$ cat src/rtl/counter_sequencer.sv
// rtl/counter_sequencer.sv - bounded up/down count-run controller
// Runs from a latched start value to a latched end value, with one-shot or auto-reload, hold and abort.
module counter_sequencer #(
  parameter int WIDTH = 4
) (
  input  logic             clk,
  input  logic             rst,
  input  logic             start,
  input  logic             abort,
  input  logic             hold,
  input  logic             dir,
  input  logic             auto_reload,
  input  logic [WIDTH-1:0] start_val,
  input  logic [WIDTH-1:0] end_val,
  output logic [WIDTH-1:0] q,
  output logic             tc,
  output logic             busy,
  output logic             done
);

  typedef enum logic [1:0] {
    ST_IDLE = 2'd0,
    ST_RUN  = 2'd1,
    ST_HOLD = 2'd2,
    ST_DONE = 2'd3
  } state_t;

  state_t           state, state_next;
  logic [WIDTH-1:0] q_next;
  logic             tc_next;
  logic             capture;

  logic             dir_l;
  logic             reload_l;
  logic [WIDTH-1:0] start_l;
  logic [WIDTH-1:0] end_l;

  always_ff @(posedge clk) begin
    if (rst) begin
      state    <= ST_IDLE;
      q        <= '0;
      tc       <= 1'b0;
      dir_l    <= 1'b0;
      reload_l <= 1'b0;
      start_l  <= '0;
      end_l    <= '0;
    end else begin
      state <= state_next;
      q     <= q_next;
      tc    <= tc_next;
      if (capture) begin
        dir_l    <= dir;
        reload_l <= auto_reload;
        start_l  <= start_val;
        end_l    <= end_val;
      end
    end
  end

  always_comb begin
    state_next = state;
    q_next     = q;
    tc_next    = 1'b0;
    capture    = 1'b0;
    // abort wins everywhere and always parks the count at zero
    if (abort) begin
      state_next = ST_IDLE;
      q_next     = '0;
    end else begin
      case (state)
        ST_IDLE, ST_DONE: begin
          if (start) begin
            capture    = 1'b1;
            q_next     = start_val;
            state_next = ST_RUN;
          end
        end
        ST_RUN: begin
          if (hold) begin
            state_next = ST_HOLD;
          end else if (q == end_l) begin
            tc_next = 1'b1;
            if (reload_l) q_next = start_l;
            else          state_next = ST_DONE;
          end else begin
            q_next = dir_l ? q + WIDTH'(1) : q - WIDTH'(1);
          end
        end
        ST_HOLD: begin
          if (!hold) state_next = ST_RUN;
        end
        default: state_next = ST_IDLE;
      endcase
    end
  end

  assign busy = (state == ST_RUN) || (state == ST_HOLD);
  assign done = (state == ST_DONE);

endmodule

$ cat config.mk
export PLATFORM = ihp-sg13g2
export DESIGN_NAME = counter_sequencer
export DESIGN_NICKNAME = d
export VERILOG_FILES = /design/src/rtl/counter_sequencer.sv
export SDC_FILE = /design/constraint.sdc
export NUM_CORES = 1
export LEC_CHECK = 0
export BUFFER_PORTS_ARGS = -buffer_cell sg13g2_buf_4
export CORE_AREA = 25 25 88 91
export DETAILED_ROUTE_END_ITERATION = 6
export DIE_AREA = 0 0 113 116
export GPL_ROUTABILITY_DRIVEN = 0
export PLACE_DENSITY = 0.75
export SYNTH_ARGS = -nofsm -noshare
export SYNTH_HDL_FRONTEND = slang
export SYNTH_SLANG_ARGS = --single-unit
$ cat constraint.sdc
create_clock -name clk -period 1.8 [get_ports clk]
set_clock_uncertainty 0.05 [all_clocks]
set_input_delay 0.27 -clock clk [delete_from_list [all_inputs] [get_ports clk]]
set_output_delay 0.27 -clock clk [all_outputs]
set_load 0.03 [all_outputs]
---- Yosys cells after proc, flatten, opt, wreduce, memory -nomap -nowiden ----
Cells that the tools add are included.
word-level totals
  output and inout port bits .............. 7
  input port bits ......................... 15
  word-level logic and storage cells ...... 44
  flip-flop bits (word level) ............. 17
cells by class
  muxes and demuxes ....................... 16
  reduce and logical (&&, ||, !) cells .... 8
  eq/ne operators ......................... 10
  bitwise operators ....................... 1
  add/subtract/negate cells ............... 2
operators by type and width
  cell                                                 number
  2-to-1 mux 4 bit                                     5
  2-to-1 mux 2 bit                                     5
  inequality test 3 bit, second input constant         3
  case mux 4 bit (2 select lines)                      1
  AND reduction 4 bit                                  2
  inequality test 2 bit, second input constant         3
  case mux 2 bit (3 select lines)                      1
  adder 4 x 1 -> 4 bit, second input constant          1
  equality test 2 bit, second input constant           2
  equality test 4 bit                                  1
  2-to-1 mux 1 bit                                     4
  OR reduction 2 bit                                   2
  OR reduction 4 bit                                   1
  subtractor 4 x 1 -> 4 bit, second input constant     1
  equality test 2 x 1 -> 1 bit, second input constant  1
  zero test 2 bit                                      1
  nonzero test 2 bit                                   1
  logical OR 1 bit                                     1
  NOT 1 bit                                            1

---- Logic depth before layout (Yosys ltp) ----
Gate-level depths: netlist (run 1).
  word-level depth ........................ 5
  gate-level depth with buffers ........... 7
  depth with buffers taken out ............ 5

---- Worst setup path after synthesis (run 1) ----
No wires, ideal clock.
  kind .................................... reg-to-reg
  start ................................... register q[1]
  end ..................................... register q[2]
  required time ........................... 1.623 ns
  clock period less this slack ............ 1.313 ns
  cell stages (with the launch flop) ...... 7
  library setup time ...................... 0.127 ns
  data arrival time ....................... 1.135 ns
  path slack .............................. 0.487 ns
  buffers on the path ..................... 1
  cell sequence ........................... dfrbpq_1 > buf_8 > xor2_1 > nor4_2 > a21o_1 > nand3_1 > o21ai_1
between the ends
  longest elaborated chain between the ends .. 5
  elaborated cells on any way between the ends .. 9
  classes of those cells .................. add/sub (2); eq/ne (2); mux (4); reduce/logical (1)
ends and longest elaborated chain
  element                                                            RTL line  RTL
  from (decl)                                                        15        output logic [WIDTH-1:0] q,
  from (signal assigned)                                             49        q <= q_next;
  subtractor 4 x 1 -> 4 bit or adder 4 x 1 -> 4 bit (tied branches)  86        q_next = dir_l ? q + WIDTH'(1) : q - WIDTH'(1);
  2-to-1 mux 4 bit                                                   86
  2-to-1 mux 4 bit                                                   81        end else if (q == end_l) begin
  2-to-1 mux 4 bit                                                   79        if (hold) begin
  case mux 4 bit (2 select lines)                                    70        case (state)
Several ways; a longest one is shown, not always the timed one. The select of a mux whose other input is x is not followed.
A chain may end at the register's enable or synchronous reset.

---- Worst setup path after layout (run 1) ----
  start ................................... register q[2]
  end ..................................... register state[1]
between the ends
  longest elaborated chain between the ends .. 3
ends and longest elaborated chain
  element                                 RTL line  RTL
  equality test 4 bit                     81
  inequality test 3 bit (no source line)  -
  AND reduction 4 bit (no source line)    -
  to (signal assigned)                    48        state <= state_next;
  to (decl)                               28        state_t state, state_next;
Every way passes these cells.

==> results of run 1 <==
## metal layers
layer   GRT usage (%)  up-vias  share of wire [%]
Metal3           6.19        6                 43
Metal4              0        0               0.67
Metal5              0        -                  0
Metal2           10.3      398                 56
Metal1              -      494                  -
## cell usage in the layout (no fill, tap or decap), types with 2 or more instances in the layout
master / instances
a21oi_1: 19
a221oi_1: 3
a22oi_1: 2
and2_1: 4
buf_1: 6
buf_2: 5
buf_4: 21
dfrbpq_1: 17
inv_1: 10
mux2_2: 2
nand2_1: 13
nand2b_1: 14
nor2_1: 3
nor2b_1: 2
nor3_1: 2
o21ai_1: 9
tiehi: 17
xnor2_1: 4
xor2_1: 4
## cell families after synthesis
kind of cell	share of synthesized area [%]
AOI/OAI and AO/OA	18.5
xor gates and xnor gates	6.21
buffers and inverters	6.02
DFF	44.6
muxes	3.11
other	0.388
and+or+nand+nor	21.2
## critical path: stages (launching register included)
cell and delay [ns]:
dfrbpq_1 0.28, xor2_1 0.11, nor4_2 0.34, buf_1 0.18
nor2b_1 0.12, o21ai_1 0.07, a221oi_1 0.12
## through the flow
step	cell area, sq um	setup slack [ns]	instances	hold slack (ns)
3_5_place_dp	2260	0.433	158	0.254
3_3_place_gp	2260	0.465	158	0.241
2_1_floorplan	1980	0.487	137	0.232
4_1_cts	2320	0.408	166	0.162
5_1_grt	2320	0.252	166	0.145
6_report	2320	0.394	166	0.162
## power by group
group          internal [mW]  switching (mW)
Sequential             0.528         0.00963
Combinational         0.0663          0.0646
Clock                 0.0601          0.0884
Total                  0.655           0.163
## cell usage after synthesis, drive strengths merged
cell type | n | share of area (%)
xnor2 | 4 | 3.1
nand3 | 1 | 0.49
a21o | 1 | 0.68
xor2 | 4 | 3.1
mux2 | 3 | 3.1
buf | 6 | 4.0
a221oi | 3 | 2.3
nor3 | 2 | 0.97
o21ai | 9 | 4.4
and4 | 1 | 0.78
a22oi | 2 | 1.2
tiehi | 1 | 0.39
and3 | 1 | 0.68
nor2b | 2 | 0.97
dfrbpq | 17 | 45
nand2 | 13 | 5.0
inv | 7 | 2.0
nor2 | 4 | 1.7
nand2b | 14 | 6.8
and2 | 4 | 1.9
nor4 | 2 | 1.7
a21oi | 20 | 10
## sequential cells by signal, summed over array words and instances (netlist names)
register / cells
dir_l: 1
end_l: 4
q: 4
reload_l: 1
start_l: 4
state: 2
tc: 1
## worst paths after layout
path | start | slack [ns] | to
setup / recovery | q[2] | 0.39 | state[1]
setup reg to reg | q[2] | 0.39 | state[1]
hold / removal | rst | 0.16 | reload_l
hold reg to reg | start_l[3] | 0.27 | start_l[3]
## area by class of cell
class / count / area, sq um
clock inverters: 3 / 16.3
tie cells: 17 / 123
inverters: 7 / 38.1
clock buffers: 5 / 45.4
fillers: 228 / 1690
repair buffers: 27 / 348
multi-input cells: 90 / 916
flip-flops and latches: 17 / 833
==> impl_metrics.ini, run 1 <==
[timing]
share_of_the_clock_period_used_by_the_worst_path_after_layout_pct = 78.1
finalWorstPathRequiredPeriod_ns = 1.41
timing.max_slew.rel_slack_pct = 83.9
rsz_0062_raised_after_global_routing = false
pin_slew_with_the_least_headroom_to_its_limit_ns = 0.405
report.final.setup_viol = 0
fin_tns_setup_ns = 0
final_max_tran_viols = 0
drv_fanout = 0
hold_viol = 0
max_freq_mhz = 711

[synth]
ys_types = 28
ys_seq_elements = 17
sequential_cell_area_fraction_in_the_yosys_report_pct = 44.6
netlist_instances = 121
synth_area_sq_um = 1870
yosys_warnings = 1
postSynthAreaPerCell_sq_um = 15.4

[detailed_routing]
detailroute.via_count = 898
route.metal4.wl_um = 23
drcViolationCount = 0
wirelength_metal2_um = 1950
initialDrtViolationCount = 31
detail_route.wirelength_um = 3450
final_antenna_net_count = 0
wl_per_cell_um = 20.8
metal3_routed_wl_um = 1480
vias_per_cell = 5.41
detail_route.first_pass.iterations = 3

[cells_and_area]
layout-drive-gt1-share_pct = 18.7
nets = 180
insertedDiodeCount = 0
postLayoutCoreUtil_pct = 57.9
syn2layout_area_growth_pct = 24.2

[placed_design]
place_hpwl_um = 2810
buffer_ports.inserted = 21

[run_status]
outcome = finished clean

[floorplan]
ioPinCount = 22
die-area_sq_um = 13100
chipHeight_um = 116
rows = 17
num_tap_cells = 0
dieWidth_um = 113
starting_density_pct = 46.6
placeableCoreArea_sq_um = 4010

[clock_network]
htree_levels = 2
clock_latency_ns = 0.19
postCtsResizedCells = 0
cts_tree = done
clk_root_buf = buf_2
cts.hold.buffers_added = 0
clk_pin_slew_ns = 0.06
cts_max_path_buffers = 2
post-cts-setup-buffers = 0
clkSinkCount = 17
cts_buffers = 5

[global_routing]
residual_overflow_from_global_routing = 0
grt_pass1_vias = 966
pin_count_of_the_biggest_net_entering_global_routing = 9
gr-usage-all-layers_pct = 4.02
grt_antenna_before_repair = 0
grt_first_pass_wirelength_um = 5720

[worst_setup_path]
cp.arrival_ns = 1.41
timing.critical_path.fanout_max = 7
worst-endpoint-required_ns = 1.81
r2r_cells = 6
worst_setup_path_start_kind = flop
endpoint_kind = flop
setup.worst_path.class = flop to flop

[power]
power.total_mw = 0.818
power.leakage_nw = 116
power-per-cell-area_nw_per_um2 = 352
power.ir.vdd_worst_uv = 3390

[worst_hold_path]
hp-class = input pin to flop
hold_depth = 2

[flow_run]
timing.max_cap.violations = 0
Note: power is estimated with default switching activity, not from simulation.
==> inputs of run 2 (changes only) <==
- PLACE_DENSITY: 0.75 -> 0.78
- clock period: 1.8 -> 1.25 ns (I/O delays scaled with it)
==> impl_metrics.ini, run 2 (synthesis gave the netlist of run 1 again) <==
[worst_setup_path]
worst_setup_path_start_kind = flop
cp.arrival_ns = 1.16
setup.worst_path.class = flop to flop
worst-endpoint-required_ns = 1.25
timing.critical_path.fanout_max = 8
endpoint_kind = flop

[cells_and_area]
design_area_sq_um = 2380
multi_input_gate_area_sq_um = 924
insertedDiodeCount = 0
nets = 185
syn2layout_area_growth_pct = 27.2
postLayoutCoreUtil_pct = 59.3
sequential_cell_area_sq_um = 840
post_layout_cell_count = 171
final_common_cell = buf_4
layout-drive-gt1-share_pct = 22.8
reg_top3 = end_l (4), q (4), start_l (4)
fillerInstances = 229
mostFrequentLayoutCells = buf_4, a21oi_1, tiehi, nand2b_1

[clock_network]
cts_max_path_buffers = 2
clk_pin_slew_ns = 0.06
cts_tree = done
htree_levels = 2
clk_root_buf = buf_2
clock_latency_ns = 0.19
post-cts-setup-buffers = 0
clkSinkCount = 17
postCtsResizedCells = 0
cts.hold.buffers_added = 0
cts_buffers = 5

[floorplan]
chipHeight_um = 116
dieWidth_um = 113
num_tap_cells = 0
ioPinCount = 22
die-area_sq_um = 13100
starting_density_pct = 46.6
placeableCoreArea_sq_um = 4010
rows = 17

[timing]
whs_ns = 0.0759
max_freq_mhz = 867
report.final.setup_viol = 0
fin_tns_setup_ns = 0
share_of_the_clock_period_used_by_the_worst_path_after_layout_pct = 92.3
hold_viol = 0
finalWorstPathRequiredPeriod_ns = 1.15
timing.max_slew.rel_slack_pct = 93.5
final_max_tran_viols = 0
rsz_0062_raised_after_global_routing = false
post_route_setup_slack_ns = 0.0965
drv_fanout = 0
pin_slew_with_the_least_headroom_to_its_limit_ns = 0.162

[power]
power.ir.vdd_worst_uv = 3030
share_seq_of_total_power_pct = 65.4
swShare_pct = 19.9
power-per-cell-area_nw_per_um2 = 500
power.total_mw = 1.19
power.share.combinational_pct = 16.8
power.leakage_nw = 113
power.internal_mw = 0.951
clock_power_share_pct = 17.9
total_switching_power_mw = 0.237

[placed_design]
dp_slack_ns = 0.0770
buffer_ports.inserted = 21
dp_cells = 163
placed_area_sq_um = 2300
place_hpwl_um = 3060

[global_routing]
grt_first_pass_wirelength_um = 6030
globalRoute.busiestLayer = Metal2
grtUsagemetal4_pct = 0
pin_count_of_the_biggest_net_entering_global_routing = 9
grt_antenna_before_repair = 0
grt_use_metal2_pct = 11.3
grt_pass1_vias = 991
residual_overflow_from_global_routing = 0
gr-usage-all-layers_pct = 4.24
grt.metal3_usage_pct = 6.16

[detailed_routing]
vias_per_cell = 5.55
wl_per_cell_um = 21.8
final_antenna_net_count = 0
drcViolationCount = 0
detailroute.via_count = 949
detail_route.wirelength_um = 3720
initialDrtViolationCount = 64
detail_route.first_pass.iterations = 4

[flow_run]
timing.max_cap.violations = 0

[worst_hold_path]
hp-class = input pin to flop

[run_status]
outcome = finished clean
run 2: final cells by class:
cell class	instances	area share, %
clock buffer	5	1.91
clock inverter	3	0.687
inverter	7	1.60
multi-input combinational	90	38.9
sequential	17	35.3
tie	17	5.19
timing repair buffer	32	16.4
run 2: worst paths after layout:
path / from / end / slack [ns] / cells after the start
setup reg to reg: q[2] / state[1] / 0.1 / 6
setup / recovery: q[2] / state[1] / 0.1 / 6
hold reg to reg: start_l[1] / start_l[1] / 0.27 / 2
hold / removal: rst / start_l[1] / 0.08 / 2
run 2: layer usage:
metal / wire length [um] / vias to the layer above
Metal1: - / 506
Metal2: 2180 / 426
Metal3: 1460 / 17
Metal4: 84 / 0
Metal5: 0 / -
run 2: power by group through the flow:
stage	sequential (mW)	combinational, mW	clock [mW]
2_1_floorplan	0.790	0.126	0
3_3_place_gp	0.787	0.192	0
3_5_place_dp	0.789	0.196	0
4_1_cts	0.777	0.196	0.219
5_1_grt	0.777	0.218	0.246
6_report	0.777	0.200	0.212
run 2: worst max-delay path: stages, from the launching register on:
cell      delay [ns]
dfrbpq_2        0.23
xor2_1          0.12
nor4_2          0.14
buf_2           0.16
nor2b_1         0.12
o21ai_1         0.07
a221oi_1        0.12
==> inputs of run 3 (changes only) <==
- CTS_BUF_LIST: default -> sg13g2_buf_4
==> impl_metrics.ini, run 3 (synthesis gave the netlist of run 1 again) <==
[cells_and_area]
layout-drive-gt1-share_pct = 22.2
nets = 185
insertedDiodeCount = 0
syn2layout_area_growth_pct = 28.3
mostFrequentLayoutCells = buf_4, a21oi_1, tiehi, nand2b_1
final_common_cell = buf_4
reg_top3 = end_l (4), q (4), start_l (4)

[placed_design]
place_hpwl_um = 3060
buffer_ports.inserted = 21

[clock_network]
cts_buffers = 5
htree_levels = 2
cts_tree = done
clk_pin_slew_ns = 0.04
clkSinkCount = 17
post-cts-setup-buffers = 0
clock_latency_ns = 0.19
postCtsResizedCells = 0
cts.hold.buffers_added = 0
cts_max_path_buffers = 2
clk_root_buf = buf_4

[timing]
hold_viol = 0
final_max_tran_viols = 0
drv_fanout = 0
max_freq_mhz = 856
share_of_the_clock_period_used_by_the_worst_path_after_layout_pct = 93.5
report.final.setup_viol = 0
timing.max_slew.rel_slack_pct = 91.4
fin_tns_setup_ns = 0
pin_slew_with_the_least_headroom_to_its_limit_ns = 0.216
finalWorstPathRequiredPeriod_ns = 1.17

[detailed_routing]
drcViolationCount = 0
wl_per_cell_um = 21.6
vias_per_cell = 5.53
detail_route.first_pass.iterations = 4
detailroute.via_count = 946
final_antenna_net_count = 0
detail_route.wirelength_um = 3700
initialDrtViolationCount = 105

[worst_setup_path]
slowest_delay_ns = 0.27
timing.critical_path.fanout_max = 8
worst_setup_path_start_kind = flop
cpMaxStageDelayCell = dfrbpq_1
cp.arrival_ns = 1.18
endpoint_kind = flop
cells_along_the_critical_path = xnor2_1, inv_1, nor3_1, buf_2, nand2b_1, a21oi_1
worst-r2r-setup-slack_ns = 0.08
cp-startpoint = state[0]
worst-endpoint-required_ns = 1.26
r2r_start = state[0]
setup.worst_path.class = flop to flop

[power]
power-per-cell-area_nw_per_um2 = 527
power.leakage_nw = 113
power.ir.vdd_worst_uv = 3080
power.total_mw = 1.26

[global_routing]
grt_pass1_vias = 991
pin_count_of_the_biggest_net_entering_global_routing = 9
residual_overflow_from_global_routing = 0
gr-usage-all-layers_pct = 4.24
grt_first_pass_wirelength_um = 6030
grt_antenna_before_repair = 0

[run_status]
outcome = finished clean

[floorplan]
dieWidth_um = 113
num_tap_cells = 0
rows = 17
placeableCoreArea_sq_um = 4010
chipHeight_um = 116
die-area_sq_um = 13100
ioPinCount = 22
starting_density_pct = 46.6

[worst_hold_path]
hold_path.startpoint = rst
hp-class = input pin to flop

[flow_run]
timing.max_cap.violations = 0
run 3: cell count changes in the layout (fill, tap and decap cells not counted):
cell	change
buf_2	-5
buf_4	+5
nor3_2	-1
nor3_1	+1
run 3: layout make-up:
| cell class | count | area [sq um] |
|---|---|---|
| fill | 227 | 1610 |
| multi-input combinational | 90 | 916 |
| sequential | 17 | 840 |
| timing repair buffer | 32 | 390 |
| tie | 17 | 123 |
| clock buffer | 5 | 72.6 |
| inverter | 7 | 38.1 |
| clock inverter | 3 | 16.3 |
run 3: path summary, 6_finish.rpt:
| check | cells past startpoint | end |
|---|---|---|
| worst max-delay path | 6 | dir_l |
| worst min register to register | 2 | start_l[1] |
| worst min-delay path | 2 | start_l[1] |
| worst max register to register | 6 | dir_l |
run 3: per-stage QoR:
stage	cell area, sq um	utilization, %	hold slack (ns)	worst slack (ns)	std cells
final	2400	59.8	0.0869	0.0813	171
after global routing	2400	59.8	0.0736	-0.00965	171
after CTS	2390	59.7	0.0795	0.0619	171
after detailed placement	2300	57.5	0.252	0.0770	163
after global placement	2300	57.5	0.245	0.134	163
after floorplan	1990	-	0.218	0.00436	137
run 3: power breakdown:
| group | total, mW | internal (mW) | switching, mW |
|---|---|---|---|
| clock network | 0.284 | 0.154 | 0.130 |
| logic | 0.198 | 0.101 | 0.0969 |
| registers | 0.780 | 0.767 | 0.0136 |
| total | 1.26 | 1.02 | 0.240 |
run 3: worst max-delay path: cells and delay by family, from the launching register on:
| family | cells | cell delay [ns] |
|---|---|---|
| xor gates and xnor gates | 1 | 0.13 |
| and+or+nand+nor | 2 | 0.28 |
| buffers and inverters | 2 | 0.25 |
| AOI/OAI and AO/OA | 1 | 0.07 |
| DFF | 1 | 0.27 |
run 3: per-layer routing:
metal	routed length [um]	part of all wire, %	up-vias	track usage [%]
Metal1	-	-	507	-
Metal2	2160	58	423	11.3
Metal3	1450	39	16	6.16
Metal4	89	2.4	0	0
Metal5	0	0	-	0
